$ cat config.mk
export PLATFORM = ihp-sg13g2
export DESIGN_NAME = switch_debouncer
export DESIGN_NICKNAME = d
export VERILOG_FILES = /design/src/rtl/switch_debouncer.sv
export SDC_FILE = /design/constraint.sdc
export NUM_CORES = 1
export LEC_CHECK = 0
export BUFFER_PORTS_ARGS = -buffer_cell sg13g2_buf_2
export CORE_MARGIN = 17
export CORE_UTILIZATION = 65
export DETAILED_ROUTE_END_ITERATION = 6
export GPL_TIMING_DRIVEN = 0
export PLACE_DENSITY_LB_ADDON = 0.2
export SLEW_MARGIN = 20
export SYNTH_ARGS = -nofsm -noshare
export SYNTH_HDL_FRONTEND = slang
export SYNTH_SLANG_ARGS = --single-unit
export TNS_END_PERCENT = 30
$ cat constraint.sdc
create_clock -name clk -period 4.9 [get_ports clk]
set_clock_uncertainty 0.05 [all_clocks]
set_input_delay 0.49 -clock clk [delete_from_list [all_inputs] [get_ports clk]]
set_output_delay 0.49 -clock clk [all_outputs]
set_load 0.02 [all_outputs]
$ cat src/rtl/switch_debouncer.sv
// Two/three-flop synchroniser plus per-bit stability counter for slide switches; no backpressure.
// Latency DEBOUNCE_CYCLES+2 edges, or DEBOUNCE_CYCLES+3 with SWITCH_SYNC3_EN defined (3-flop synchroniser).
module switch_debouncer #(
    parameter int WIDTH           = 8,
    parameter int DEBOUNCE_CYCLES = 50000
) (
    input  logic             clk,
    input  logic             rst,
    input  logic [WIDTH-1:0] switches_raw,
    output logic [WIDTH-1:0] switches,
    output logic [WIDTH-1:0] sw_changed,
    output logic             any_changed
);

`ifdef SWITCH_SYNC3_EN
    localparam int SYNC_STAGES = 3;
`else
    localparam int SYNC_STAGES = 2;
`endif

    localparam int            CW      = $clog2(DEBOUNCE_CYCLES);
    localparam logic [CW-1:0] CNT_MAX = CW'(DEBOUNCE_CYCLES - 1);

    logic [SYNC_STAGES-1:0][WIDTH-1:0] sync_q, sync_d;
    logic [WIDTH-1:0]                  stable_q, stable_d;
    logic [WIDTH-1:0]                  sw_changed_q, sw_changed_d;
    logic [WIDTH-1:0][CW-1:0]          cnt_q, cnt_d;
    logic [WIDTH-1:0]                  sync;

    assign sync = sync_q[SYNC_STAGES-1];

    always_comb begin
        sync_d       = {sync_q[SYNC_STAGES-2:0], switches_raw};
        stable_d     = stable_q;
        cnt_d        = cnt_q;
        sw_changed_d = '0;
        for (int i = 0; i < WIDTH; i++) begin
            if (sync[i] == stable_q[i]) begin
                cnt_d[i] = '0;
            end else if (cnt_q[i] == CNT_MAX) begin
                // Acceptance fires before the counter could wrap.
                stable_d[i]     = sync[i];
                cnt_d[i]        = '0;
                sw_changed_d[i] = 1'b1;
            end else begin
                cnt_d[i] = cnt_q[i] + 1'b1;
            end
        end
    end

    always_ff @(posedge clk or posedge rst) begin
        if (rst) begin
            sync_q       <= '0;
            stable_q     <= '0;
            cnt_q        <= '0;
            sw_changed_q <= '0;
        end else begin
            sync_q       <= sync_d;
            stable_q     <= stable_d;
            cnt_q        <= cnt_d;
            sw_changed_q <= sw_changed_d;
        end
    end

    assign switches    = stable_q;
    assign sw_changed  = sw_changed_q;
    assign any_changed = |sw_changed_q;

endmodule

==> results of run 1 <==
==> worst paths after layout <==
path | endpoint | cells past startpoint | start
min in group asynchronous | cnt_q[97]$_DFF_PP0_ | 4 | rst
max in group asynchronous | cnt_q[89]$_DFF_PP0_ | 6 | rst
worst min register to register | sync[3]$_DFF_PP0_ | 0 | sync_d[11]$_DFF_PP0_
worst max register to register | cnt_q[91]$_DFF_PP0_ | 8 | cnt_q[80]$_DFF_PP0_
worst min-delay path | sync[3]$_DFF_PP0_ | 0 | sync_d[11]$_DFF_PP0_
worst max-delay path | any_changed | 3 | sw_changed[6]$_DFF_PP0_
==> where the power goes <==
part	internal [mW]	total, mW	switching, mW
Sequential	1.79	1.80	0.0119
Clock	0.967	1.39	0.424
Combinational	0.0220	0.0612	0.0391
Total	2.78	3.25	0.475
==> stage by stage <==
| step | power, mW | utilization | setup slack, ns |
|---|---|---|---|
| after floorplan | 1.86 | - | 1.43 |
| after global placement | 1.88 | 0.676 | 0.523 |
| after detailed placement | 1.88 | 0.690 | 3.19 |
| after CTS | 3.27 | 0.762 | 3.19 |
| after global routing | 3.34 | 0.762 | 3.11 |
| final | 3.25 | 0.762 | 3.22 |
==> cell type report <==
type | count | area (µm²) | share of cell area
Multi-Input combinational cell | 517 | 5380 | 0.338
Buffer | 50 | 526 | 0.0330
Timing Repair Buffer | 68 | 541 | 0.0339
Clock buffer | 49 | 1500 | 0.0944
Inverter | 25 | 138 | 0.00866
Sequential cell | 160 | 7840 | 0.492
==> cells by family after synthesis <==
logic type,synth area share
AOI/OAI and AO/OA,0.0149
xor gates and xnor gates,0.127
buffers and inverters,0.0478
DFF,0.565
muxes,0.0105
and+or+nand+nor,0.236
==> layout by cell type (no fill, tap or decap) <==
| cell | instances |
|---|---|
| sg13g2_buf_2 | 43 |
| sg13g2_or2_1 | 11 |
| sg13g2_and4_1 | 6 |
| sg13g2_dfrbpq_1 | 160 |
| sg13g2_buf_4 | 7 |
| sg13g2_buf_8 | 38 |
| sg13g2_nor2_1 | 143 |
| sg13g2_nand2b_1 | 5 |
| sg13g2_inv_2 | 1 |
| sg13g2_nand4_1 | 42 |
| sg13g2_xor2_1 | 34 |
| sg13g2_buf_1 | 63 |
| sg13g2_nor3_1 | 23 |
| sg13g2_o21ai_1 | 13 |
| sg13g2_and2_1 | 7 |
| sg13g2_mux2_1 | 8 |
| sg13g2_nor2b_1 | 6 |
| sg13g2_nor2_2 | 6 |
| sg13g2_nor4_1 | 34 |
| sg13g2_or3_1 | 5 |
| sg13g2_or4_1 | 6 |
| sg13g2_nand3_1 | 35 |
| sg13g2_xnor2_1 | 87 |
| sg13g2_a21o_1 | 2 |
| sg13g2_nand2_1 | 32 |
| sg13g2_a21oi_1 | 7 |
| sg13g2_inv_1 | 24 |
| sg13g2_buf_16 | 16 |
| sg13g2_and3_1 | 3 |
| sg13g2_nor4_2 | 2 |
==> flip-flops by register name, summed over array words and instances, names as in the netlist <==
register	flops
sync	8
cnt_q	128
sync_d	8
sw_changed	8
switches	8
==> metal layers <==
metal,up-vias,part of all wire,GRT usage
Metal1,2883,-,-
Metal3,158,0.39,0.120
Metal5,-,0.00099,0
Metal2,2488,0.57,0.240
Metal4,2,0.042,0.000823
==> insert_results.sql, run 1 <==
INSERT INTO impl_metrics (metric_group, metric, value, unit) VALUES
('drt', 'routedLengthmetal2', '11600', 'µm'),
('synth', 'synthTopCellsByArea', 'sg13g2_dfrbpq_1 56%, sg13g2_xnor2_1 9.1%, sg13g2_nor2_1 7.5%', ''),
('synth', 'synth_fp_nets', '762', ''),
('sta', 'finalHoldWorstSlack', '0.141', 'ns'),
('outcome', 'violations', 'max-fanout violations', ''),
('floorplan', 'floorplan.initialDensity', '0.664', ''),
('sta', 'final.min_clock_period', '1.68', 'ns'),
('drt', 'initialDrtViolationCount', '320', ''),
('sta', 'final_hold_violating_endpoints', '0', ''),
('cts', 'clock_buffer_depth', '3', ''),
('worst_hold_path', 'timing.hold.worst.class', 'register to register', ''),
('drt', 'route.vias.total', '5531', ''),
('synth', 'synthMostInstantiatedCell', 'sg13g2_dfrbpq_1', ''),
('layout', 'fillCellCount', '805', ''),
('drt', 'detail_route.drc_violations', '0', ''),
('layout', 'final_instance_area', '15900', 'µm²'),
('drt', 'drt_pre_antenna_iters', '5', ''),
('critical_path', 'worst_setup_path_end_kind', 'output port', ''),
('critical_path', 'critical_path_buf_inv_count', '1', ''),
('layout', 'post_route_cells_drive_above_1_share', '0.130', ''),
('cts', 'cts.repair.resized', '0', ''),
('power_and_ir_drop', 'p_per_area', '204', 'nW/µm²'),
('global_route', 'via_count_of_the_first_global_routing_pass', '5559', ''),
('synth', 'synth_top_flop_cell', 'sg13g2_dfrbpq_1', ''),
('floorplan', 'coreArea', '20900', 'µm²'),
('synth', 'synth.lib_cells_used.distinct', '29', ''),
('cts', 'root_buffer', 'sg13g2_buf_8', ''),
('drt', 'wl_per_cell', '23.2', 'µm'),
('global_route', 'grt_max_degree', '17', ''),
('cts', 'cts.clk_slew.worst_paths', '0.02', 'ns'),
('sta', 'final_max_slew_viol_count', '0', ''),
('critical_path', 'worst-r2r-setup-slack', '3.55', 'ns'),
('sta', 'grt_setup_unrepaired', 'no', ''),
('critical_path', 'critical_path_cell_sequence', 'nor4_1 -> nand2_1 -> buf_2', ''),
('placed_design', 'finalWeightedCongestion', '0.475', ''),
('critical_path', 'category_of_cells_accounting_for_the_largest_share_of_critical_path_delay', 'simple AND/OR/NAND/NOR gates', ''),
('cts', 'cts-buffers-inserted', '49', ''),
('sta', 'maxSlewHeadroom', '0.859', ''),
('drt', 'metal3RoutedLength', '7780', 'µm'),
('synth', 'synth_area_leader_cell', 'sg13g2_dfrbpq_1', ''),
('critical_path', 'crit_required', '4.36', 'ns'),
('synth', 'mappedNetlistArea', '13900', 'µm²'),
('drt', 'wirelength', '20200', 'µm'),
('critical_path', 'worstPathArrival', '1.14', 'ns'),
('power_and_ir_drop', 'power.ir.vdd_worst', '4.00', 'mV'),
('sta', 'max_fanout_violation_count', '1', ''),
('placed_design', 'placement.io_buffers', '26', ''),
('sta', 'fin_setup_tns', '0', 'ns'),
('layout', 'final-instance-count-excl-fill', '869', ''),
('floorplan', 'row_count', '38', ''),
('floorplan', 'die_y', '180', 'µm'),
('placed_design', 'place_inst', '820', ''),
('cts', 'cts_post_setup_buffers_inserted', '0', ''),
('layout', 'antennaDiodeCount', '0', ''),
('synth', 'yosysSeqAreaShare', '0.565', ''),
('sta', 'report.final.setup_viol', '0', ''),
('sta', 'worst_slew_pin_slew', '0.353', 'ns'),
('critical_path', 'critPathMaxFanout', '2', ''),
('drt', 'metal4_routed_wirelength', '842', 'µm'),
('synth', 'ys.warnings.count', '1', ''),
('power_and_ir_drop', 'p_leak', '423', 'nW'),
('cts', 'ctsHtreeMaxLevel', '5', ''),
('synth', 'synth.ff_latch_count', '160', ''),
('floorplan', 'ioPinCount', '27', ''),
('critical_path', 'critPathMaxStageDelay', '0.33', 'ns'),
('placed_design', 'post_dp_cell_area', '14400', 'µm²'),
('outcome', 'run_status', 'finished, violations left', ''),
('global_route', 'global_route_wire_length_before_repair', '34100', 'µm'),
('synth', 'synth.avg_cell_area', '18.5', 'µm²'),
('floorplan', 'nWellTaps', '0', ''),
('global_route', 'groute.usage.overall', '0.0863', '');
Power figures use the tool's default switching activity.
==> inputs of run 2 (changes only) <==
--- a/config.mk
+++ b/config.mk
@@ -5,9 +5,10 @@
 export SDC_FILE = /design/constraint.sdc
 export NUM_CORES = 1
 export LEC_CHECK = 0
+export ABC_AREA = 1
 export BUFFER_PORTS_ARGS = -buffer_cell sg13g2_buf_2
 export CORE_MARGIN = 17
-export CORE_UTILIZATION = 65
+export CORE_UTILIZATION = 60
 export DETAILED_ROUTE_END_ITERATION = 6
 export GPL_TIMING_DRIVEN = 0
 export PLACE_DENSITY_LB_ADDON = 0.2
==> constraint.sdc (replaced) <==
create_clock -name clk -period 1.66 [get_ports clk]
set_clock_uncertainty 0.05 [all_clocks]
set_input_delay 0.166 -clock clk [delete_from_list [all_inputs] [get_ports clk]]
set_output_delay 0.166 -clock clk [all_outputs]
set_load 0.02 [all_outputs]
==> run 2 against run 1 <==
The run still ends with max-fanout violations unresolved. Sequential cell count is the same. Non-clock buffer count is 1 lower. Synthesized cell count fell by 2.5%. Combinational power increased to 2.7 times the previous value. Cell count is 2.5% higher. Wire length down 3.3%. Sequential share of layout area grew 2.6 points. Power rose to 2.9 times the previous value. First-iteration DRC count shrank 27%. Critical endpoint is now cnt_q[79]$_DFF_PP0_.
==> insert_results.sql, run 2 <==
INSERT INTO impl_metrics (metric_group, metric, value, unit) VALUES
('outcome', 'run_status', 'finished, violations left', ''),
('outcome', 'violations', 'max-fanout violations', ''),
('cts', 'cts-buffers-inserted', '49', ''),
('power_and_ir_drop', 'sequentialPowerShare', '0.555', ''),
('drt', 'initialDrtViolationCount', '235', ''),
('synth', 'synth_comb_area_leader', 'simple AND/OR/NAND/NOR gates', ''),
('synth', 'synth.lib_cells_used.distinct', '23', ''),
('critical_path', 'critical_path.startpoint_type', 'register', ''),
('drt', 'route.vias.total', '5417', ''),
('power_and_ir_drop', 'power_frac_clock', '0.428', ''),
('worst_hold_path', 'timing.hold.worst.class', 'register to register', ''),
('cts', 'clock_buffer_depth', '3', ''),
('sta', 'maxSlewHeadroom', '0.864', ''),
('global_route', 'antenna_violations_before_repair', '0', ''),
('synth', 'ys.warnings.count', '1', ''),
('global_route', 'grt_remaining_overflow', '0', ''),
('layout', 'final_instance_area', '15100', 'µm²'),
('layout', 'antennaDiodeCount', '0', ''),
('synth', 'synth.avg_cell_area', '17.3', 'µm²'),
('synth', 'synth_area_leader_cell', 'sg13g2_dfrbpq_1', ''),
('critical_path', 'worstPathArrival', '1.85', 'ns'),
('synth', 'synth_top_flop_cell', 'sg13g2_dfrbpq_1', ''),
('sta', 'final_hold_violating_endpoints', '0', ''),
('synth', 'netlist_instances', '733', ''),
('critical_path', 'path_class', 'register to register', ''),
('critical_path', 'crit_required', '1.86', 'ns'),
('floorplan', 'die_width', '179', 'µm'),
('global_route', 'grt_max_degree', '17', ''),
('sta', 'final_max_slew_viol_count', '0', ''),
('layout', 'layout.cells.most_common_list', '158 x sg13g2_nor2_1, 158 x sg13g2_dfrbpq_1, 117 x sg13g2_nor3_1, 102 x sg13g2_inv_1, 77 x sg13g2_buf_1', ''),
('cts', 'ctsHtreeMaxLevel', '5', ''),
('power_and_ir_drop', 'p_leak', '431', 'nW'),
('power_and_ir_drop', 'comb_power_share', '0.017', ''),
('cts', 'cts.clk_slew.worst_paths', '0.02', 'ns'),
('drt', 'wirelength', '19500', 'µm'),
('sta', 'grt_setup_unrepaired', 'yes', ''),
('layout', 'post_route_cells_drive_above_1_share', '0.138', ''),
('synth', 'synthTopCellsByArea', 'sg13g2_dfrbpq_1 62%, sg13g2_nor2_1 9.0%, sg13g2_nor3_1 8.4%', ''),
('global_route', 'global_route_wire_length_before_repair', '32100', 'µm'),
('sta', 'final.min_clock_period', '1.66', 'ns'),
('cts', 'clkLatencyLatePin', '0.36', 'ns'),
('power_and_ir_drop', 'power.switching', '1.37', 'mW'),
('synth', 'synth.area.mux_share', '0.0114', ''),
('synth', 'synthMostInstantiatedCell', 'sg13g2_dfrbpq_1', ''),
('sta', 'report.final.setup_viol', '0', ''),
('placed_design', 'post_dp_cell_area', '13200', 'µm²'),
('floorplan', 'row_count', '37', ''),
('drt', 'detail_route.drc_violations', '0', ''),
('critical_path', 'worst_setup_path_end_kind', 'register', ''),
('critical_path', 'ff2ff_path_depth', '10', ''),
('floorplan', 'coreArea', '20300', 'µm²'),
('sta', 'max_freq', '604', 'MHz'),
('placed_design', 'finalWeightedCongestion', '0.490', ''),
('cts', 'cts_tree', 'built', ''),
('layout', 'area_growth', '19.3', '%'),
('sta', 'fin_setup_tns', '0', 'ns'),
('global_route', 'via_count_of_the_first_global_routing_pass', '5351', ''),
('run', 'max-cap-violations', '0', ''),
('drt', 'drt_pre_antenna_iters', '4', ''),
('power_and_ir_drop', 'power.ir.vdd_worst', '6.73', 'mV'),
('cts', 'cts.sinks', '160', ''),
('power_and_ir_drop', 'p_per_area', '630', 'nW/µm²'),
('synth', 'complex_gate_fraction_of_the_synthesized_area', '0.00572', ''),
('synth', 'yosysSeqAreaShare', '0.618', ''),
('synth', 'synth_largest_type_area_fraction', '0.618', ''),
('synth', 'synth_simple_gate_area_share', '0.307', ''),
('cts', 'root_buffer', 'sg13g2_buf_8', ''),
('drt', 'wl_per_cell', '21.9', 'µm'),
('drt', 'postRouteAntennaNets', '0', ''),
('sta', 'worst_slew_pin_slew', '0.342', 'ns'),
('floorplan', 'floorplan.initialDensity', '0.626', ''),
('layout', 'final_nets', '903', ''),
('sta', 'max_fanout_violation_count', '1', ''),
('drt', 'vias_per_cell', '6.08', ''),
('synth', 'synth.ff_latch_count', '160', ''),
('power_and_ir_drop', 'internal-power', '8.18', 'mW'),
('global_route', 'groute.usage.overall', '0.0829', ''),
('floorplan', 'ioPinCount', '27', ''),
('floorplan', 'nWellTaps', '0', ''),
('worst_hold_path', 'worstHoldPathCells', '0', ''),
('synth', 'synth_fp_nets', '743', ''),
('placed_design', 'placement.io_buffers', '26', ''),
('layout', 'largest_register_ff_count', '128', ''),
('critical_path', 'critPathMaxFanout', '4', ''),
('power_and_ir_drop', 'swShare', '0.143', ''),
('synth', 'yosys.area_share.xor_xnor', '0.00915', ''),
('synth', 'ys_top_cells_by_count', '160 x sg13g2_dfrbpq_1, 158 x sg13g2_nor2_1, 117 x sg13g2_nor3_1, 103 x sg13g2_inv_1, 54 x sg13g2_nand2_1', ''),
('floorplan', 'die_y', '179', 'µm'),
('placed_design', 'dp_hpwl', '13700', 'µm'),
('synth', 'mappedNetlistArea', '12700', 'µm²'),
('floorplan', 'area_enclosed_by_the_die_boundary', '32200', 'µm²'),
('layout', 'top_register', 'cnt_q', ''),
('sta', 'final.period_utilization', '0.998', '');
-- run 2: cell count changes after synthesis, moves of 26 or more --
cell / previous run / this run
sg13g2_xor2_1: 34 / 8
sg13g2_nor3_1: 23 / 117
sg13g2_nor4_1: 34 / 7
sg13g2_xnor2_1: 87 / 0
sg13g2_inv_1: 24 / 103
sg13g2_nand4_1: 42 / 16
-- run 2: cell type report --
cell class              count  area, µm²
plain buffers               8       58.1
fillers                   802       5130
multi-input cells         462       4240
flip-flops and latches    160       7840
repair buffers            109        933
inverters                 103        566
clock buffers              49       1500
-- run 2: power by group through the flow --
stage / Combinational [mW] / Sequential, mW / Clock, mW
6_report: 0.167 / 5.30 / 4.08
5_1_grt: 0.187 / 5.30 / 4.29
4_1_cts: 0.166 / 5.29 / 4.11
3_5_place_dp: 0.153 / 5.34 / 0
3_3_place_gp: 0.125 / 5.34 / 0
2_1_floorplan: 0.0944 / 5.33 / 0
-- run 2: cells by family after synthesis --
| family | count (synthesis) |
|---|---|
| buf+inv | 111 |
| xor+xnor | 8 |
| flops | 160 |
| compound gates | 8 |
| simple gates | 438 |
| mux | 8 |
-- run 2: worst paths after layout --
path / end / slack, ns / from
max reg2reg: cnt_q[79]$_DFF_PP0_ / 0.004 / cnt_q[64]$_DFF_PP0_
min: sync[5]$_DFF_PP0_ / 0.14 / sync_d[13]$_DFF_PP0_
min reg2reg: sync[5]$_DFF_PP0_ / 0.14 / sync_d[13]$_DFF_PP0_
min in group asynchronous: cnt_q[47]$_DFF_PP0_ / 0.27 / rst
max in group asynchronous: sync[2]$_DFF_PP0_ / 0.75 / rst
max: cnt_q[79]$_DFF_PP0_ / 0.004 / cnt_q[64]$_DFF_PP0_
-- run 2: timing repair --
action,in CTS,in global routing
hold buffers,8,0
endpoints found under the hold margin,8,0
pin swaps,1,20
setup buffers,0,40
cloned,0,0
gates resized for setup,0,3
setup endpoints to repair,1,23
-- run 2: metrics by stage --
stage / cells / hold WS, ns / util / worst slack (ns) / total power, mW
after global routing: 891 / 0.139 / 0.747 / -0.109 / 9.77
after global placement: 759 / 0.134 / 0.638 / 0.177 / 5.46
final: 891 / 0.141 / 0.747 / 0.00379 / 9.55
after detailed placement: 794 / 0.136 / 0.650 / 0.0661 / 5.49
after CTS: 851 / 0.140 / 0.731 / 0.00127 / 9.57
after floorplan: 733 / 0.134 / - / 0.324 / 5.42
-- run 2: routing by layer --
metal / GRT usage / vias to the layer above / routed length (µm)
Metal3: 0.118 / 102 / 7530
Metal2: 0.225 / 2471 / 11600
Metal1: - / 2844 / -
Metal5: 0 / - / 0
Metal4: 0.000421 / 0 / 439
-- run 2: critical path, cell delays in order, from the launching register on --
cell and delay (ns):
sg13g2_dfrbpq_2 0.20, sg13g2_nand3_1 0.12, sg13g2_nor2b_2 0.10, sg13g2_nand4_1 0.25, sg13g2_nor3_2 0.21, sg13g2_nand3_1 0.16
sg13g2_buf_2 0.13, sg13g2_nor3_2 0.13, sg13g2_nand3_1 0.12, sg13g2_nand2b_2 0.05, sg13g2_nor2_2 0.03
==> inputs of run 3 (changes only) <==
--- a/config.mk
+++ b/config.mk
@@ -12,6 +12,7 @@
 export DETAILED_ROUTE_END_ITERATION = 6
 export GPL_TIMING_DRIVEN = 0
 export PLACE_DENSITY_LB_ADDON = 0.2
+export RECOVER_POWER = 25
 export SLEW_MARGIN = 20
 export SYNTH_ARGS = -nofsm -noshare
 export SYNTH_HDL_FRONTEND = slang
==> run 3 against run 2 <==
The run still ends with max-fanout violations unresolved. Utilization barely moved. Sequential cell count did not move. Critical path depth did not move. Sequential power barely moved. Combinational power barely moved. Critical path type unchanged. Largest cell class unchanged. Largest power group unchanged.
==> insert_results.sql, run 3 (synthesis results as in run 2) <==
INSERT INTO impl_metrics (metric_group, metric, value, unit) VALUES
('outcome', 'run_status', 'finished, violations left', ''),
('outcome', 'violations', 'max-fanout violations', ''),
('floorplan', 'nWellTaps', '0', ''),
('power_and_ir_drop', 'p_leak', '431', 'nW'),
('placed_design', 'place_inst', '794', ''),
('critical_path', 'critical_path.reg2reg.endpoint', 'cnt_q[79]$_DFF_PP0_', ''),
('floorplan', 'row_count', '37', ''),
('sta', 'final.min_clock_period', '1.66', 'ns'),
('drt', 'drt_pre_antenna_iters', '4', ''),
('floorplan', 'ioPinCount', '27', ''),
('sta', 'maxSlewHeadroom', '0.864', ''),
('layout', 'largest_register_ff_count', '128', ''),
('critical_path', 'ff2ff_path_depth', '10', ''),
('critical_path', 'worst_setup_path_end_kind', 'register', ''),
('layout', 'final_nets', '903', ''),
('sta', 'max_fanout_violation_count', '1', ''),
('cts', 'cts.sinks', '160', ''),
('floorplan', 'area_enclosed_by_the_die_boundary', '32200', 'µm²'),
('critical_path', 'critPathMaxFanout', '4', ''),
('drt', 'vias_per_cell', '6.09', ''),
('sta', 'final_max_slew_viol_count', '0', ''),
('worst_hold_path', 'hold_path.startpoint', 'sync_d[13]$_DFF_PP0_', ''),
('layout', 'area_growth', '19.3', '%'),
('cts', 'cts.clk_slew.worst_paths', '0.02', 'ns'),
('cts', 'root_buffer', 'sg13g2_buf_8', ''),
('placed_design', 'dp_hpwl', '13700', 'µm'),
('sta', 'grt_setup_unrepaired', 'yes', ''),
('critical_path', 'worst-r2r-setup-slack', '0.004', 'ns'),
('worst_hold_path', 'hold-path-endpoint', 'sync[5]$_DFF_PP0_', ''),
('global_route', 'grt_max_degree', '17', ''),
('worst_hold_path', 'timing.hold.worst.class', 'register to register', ''),
('sta', 'final.period_utilization', '0.998', ''),
('critical_path', 'crit_required', '1.86', 'ns'),
('layout', 'post_route_cells_drive_above_1_share', '0.136', ''),
('drt', 'wl_per_cell', '21.9', 'µm'),
('floorplan', 'floorplan.initialDensity', '0.626', ''),
('drt', 'route.vias.total', '5429', ''),
('drt', 'initialDrtViolationCount', '241', ''),
('run', 'max-cap-violations', '0', ''),
('sta', 'finalHoldWorstSlack', '0.141', 'ns'),
('floorplan', 'die_width', '179', 'µm'),
('power_and_ir_drop', 'p_per_area', '630', 'nW/µm²'),
('sta', 'layout_setup_ws', '0.00375', 'ns'),
('global_route', 'grt_remaining_overflow', '0', ''),
('drt', 'detail_route.drc_violations', '0', ''),
('global_route', 'global_route_wire_length_before_repair', '32100', 'µm'),
('sta', 'report.final.setup_viol', '0', ''),
('cts', 'cts-buffers-inserted', '49', ''),
('floorplan', 'die_y', '179', 'µm'),
('layout', 'final_instance_area', '15100', 'µm²'),
('sta', 'final_hold_violating_endpoints', '0', ''),
('global_route', 'via_count_of_the_first_global_routing_pass', '5351', ''),
('cts', 'clock_buffer_depth', '3', ''),
('global_route', 'antenna_violations_before_repair', '0', ''),
('worst_hold_path', 'worstHoldPathCells', '0', ''),
('layout', 'top_register', 'cnt_q', ''),
('cts', 'ctsHtreeMaxLevel', '5', ''),
('critical_path', 'critical_path.reg2reg.startpoint', 'cnt_q[64]$_DFF_PP0_', ''),
('placed_design', 'worst_slack_at_placement', '0.0661', 'ns'),
('floorplan', 'coreArea', '20300', 'µm²'),
('placed_design', 'finalWeightedCongestion', '0.490', ''),
('sta', 'worst_slew_pin_slew', '0.342', 'ns'),
('drt', 'postRouteAntennaNets', '0', ''),
('global_route', 'groute.usage.overall', '0.0829', ''),
('sta', 'max_freq', '604', 'MHz'),
('cts', 'clkLatencyLatePin', '0.36', 'ns'),
('critical_path', 'worstPathArrival', '1.85', 'ns'),
('placed_design', 'placement.io_buffers', '26', ''),
('layout', 'antennaDiodeCount', '0', ''),
('layout', 'final-instance-count-excl-fill', '891', ''),
('critical_path', 'critical_path.startpoint_type', 'register', ''),
('cts', 'cts_tree', 'built', ''),
('layout', 'layout.cells.most_common_list', '158 x sg13g2_nor2_1, 158 x sg13g2_dfrbpq_1, 117 x sg13g2_nor3_1, 102 x sg13g2_inv_1, 79 x sg13g2_buf_1', ''),
('power_and_ir_drop', 'power.ir.vdd_worst', '6.73', 'mV'),
('drt', 'wirelength', '19500', 'µm'),
('critical_path', 'path_class', 'register to register', ''),
('placed_design', 'post_dp_cell_area', '13200', 'µm²');
## run 3: cell types whose count changed in the layout (fill, tap and decap cells not counted)
| cell | change |
|---|---|
| sg13g2_buf_2 | -2 |
| sg13g2_buf_1 | +2 |
## run 3: per-stage QoR
step                 util  setup TNS, ns  total power, mW
detailed placement  0.650              0             5.49
CTS                 0.731              0             9.57
finish              0.747              0             9.54
floorplan               -              0             5.42
global placement    0.638              0             5.46
global route        0.747         -0.610             9.77
## run 3: cell type report
cell class,count,area (µm²)
timing repair buffer,109,929
buffer,8,58.1
sequential,160,7840
multi-input combinational,462,4240
inverter,103,566
clock buffer,49,1500
fill,804,5130
## run 3: per-layer routing
metal | GRT usage | vias up | wire length, µm
Metal3 | 0.118 | 104 | 7520
Metal5 | 0 | - | 0
Metal1 | - | 2845 | -
Metal4 | 0.000421 | 0 | 425
Metal2 | 0.225 | 2480 | 11600
## run 3: what timing repair did
| item | 4_1_cts | 5_1_grt |
|---|---|---|
| setup endpoints to repair | 1 | 23 |
| setup buffers | 0 | 40 |
| resized for setup | 0 | 3 |
| hold buffers | 8 | 0 |
| endpoints found under the hold margin | 8 | 0 |
| pin swaps | 1 | 20 |
## run 3: worst max-delay path by stage
stage	startpoint	to	slack (ns)	cells past startpoint
floorplan	cnt_q[32]$_DFF_PP0_	cnt_q[47]$_DFF_PP0_	0.32	9
global placement	cnt_q[64]$_DFF_PP0_	cnt_q[79]$_DFF_PP0_	0.18	9
detailed placement	cnt_q[64]$_DFF_PP0_	cnt_q[79]$_DFF_PP0_	0.07	9
CTS	cnt_q[64]$_DFF_PP0_	cnt_q[77]$_DFF_PP0_	0.001	8
global route	cnt_q[64]$_DFF_PP0_	cnt_q[77]$_DFF_PP0_	-0.11	9
finish	cnt_q[64]$_DFF_PP0_	cnt_q[79]$_DFF_PP0_	0.004	10
## run 3: power by group
| group | internal, mW | switching (mW) |
|---|---|---|
| Clock | 2.85 | 1.23 |
| Sequential | 5.27 | 0.0246 |
| Combinational | 0.0552 | 0.111 |
## run 3: worst max-delay path, cell delays in order (launching register included)
cell and delay [ns]:
sg13g2_dfrbpq_2 0.20, sg13g2_nand3_1 0.12, sg13g2_nor2b_2 0.10, sg13g2_nand4_1 0.25, sg13g2_nor3_2 0.21, sg13g2_nand3_1 0.16
sg13g2_buf_2 0.13, sg13g2_nor3_2 0.13, sg13g2_nand3_1 0.12, sg13g2_nand2b_2 0.05, sg13g2_nor2_2 0.03
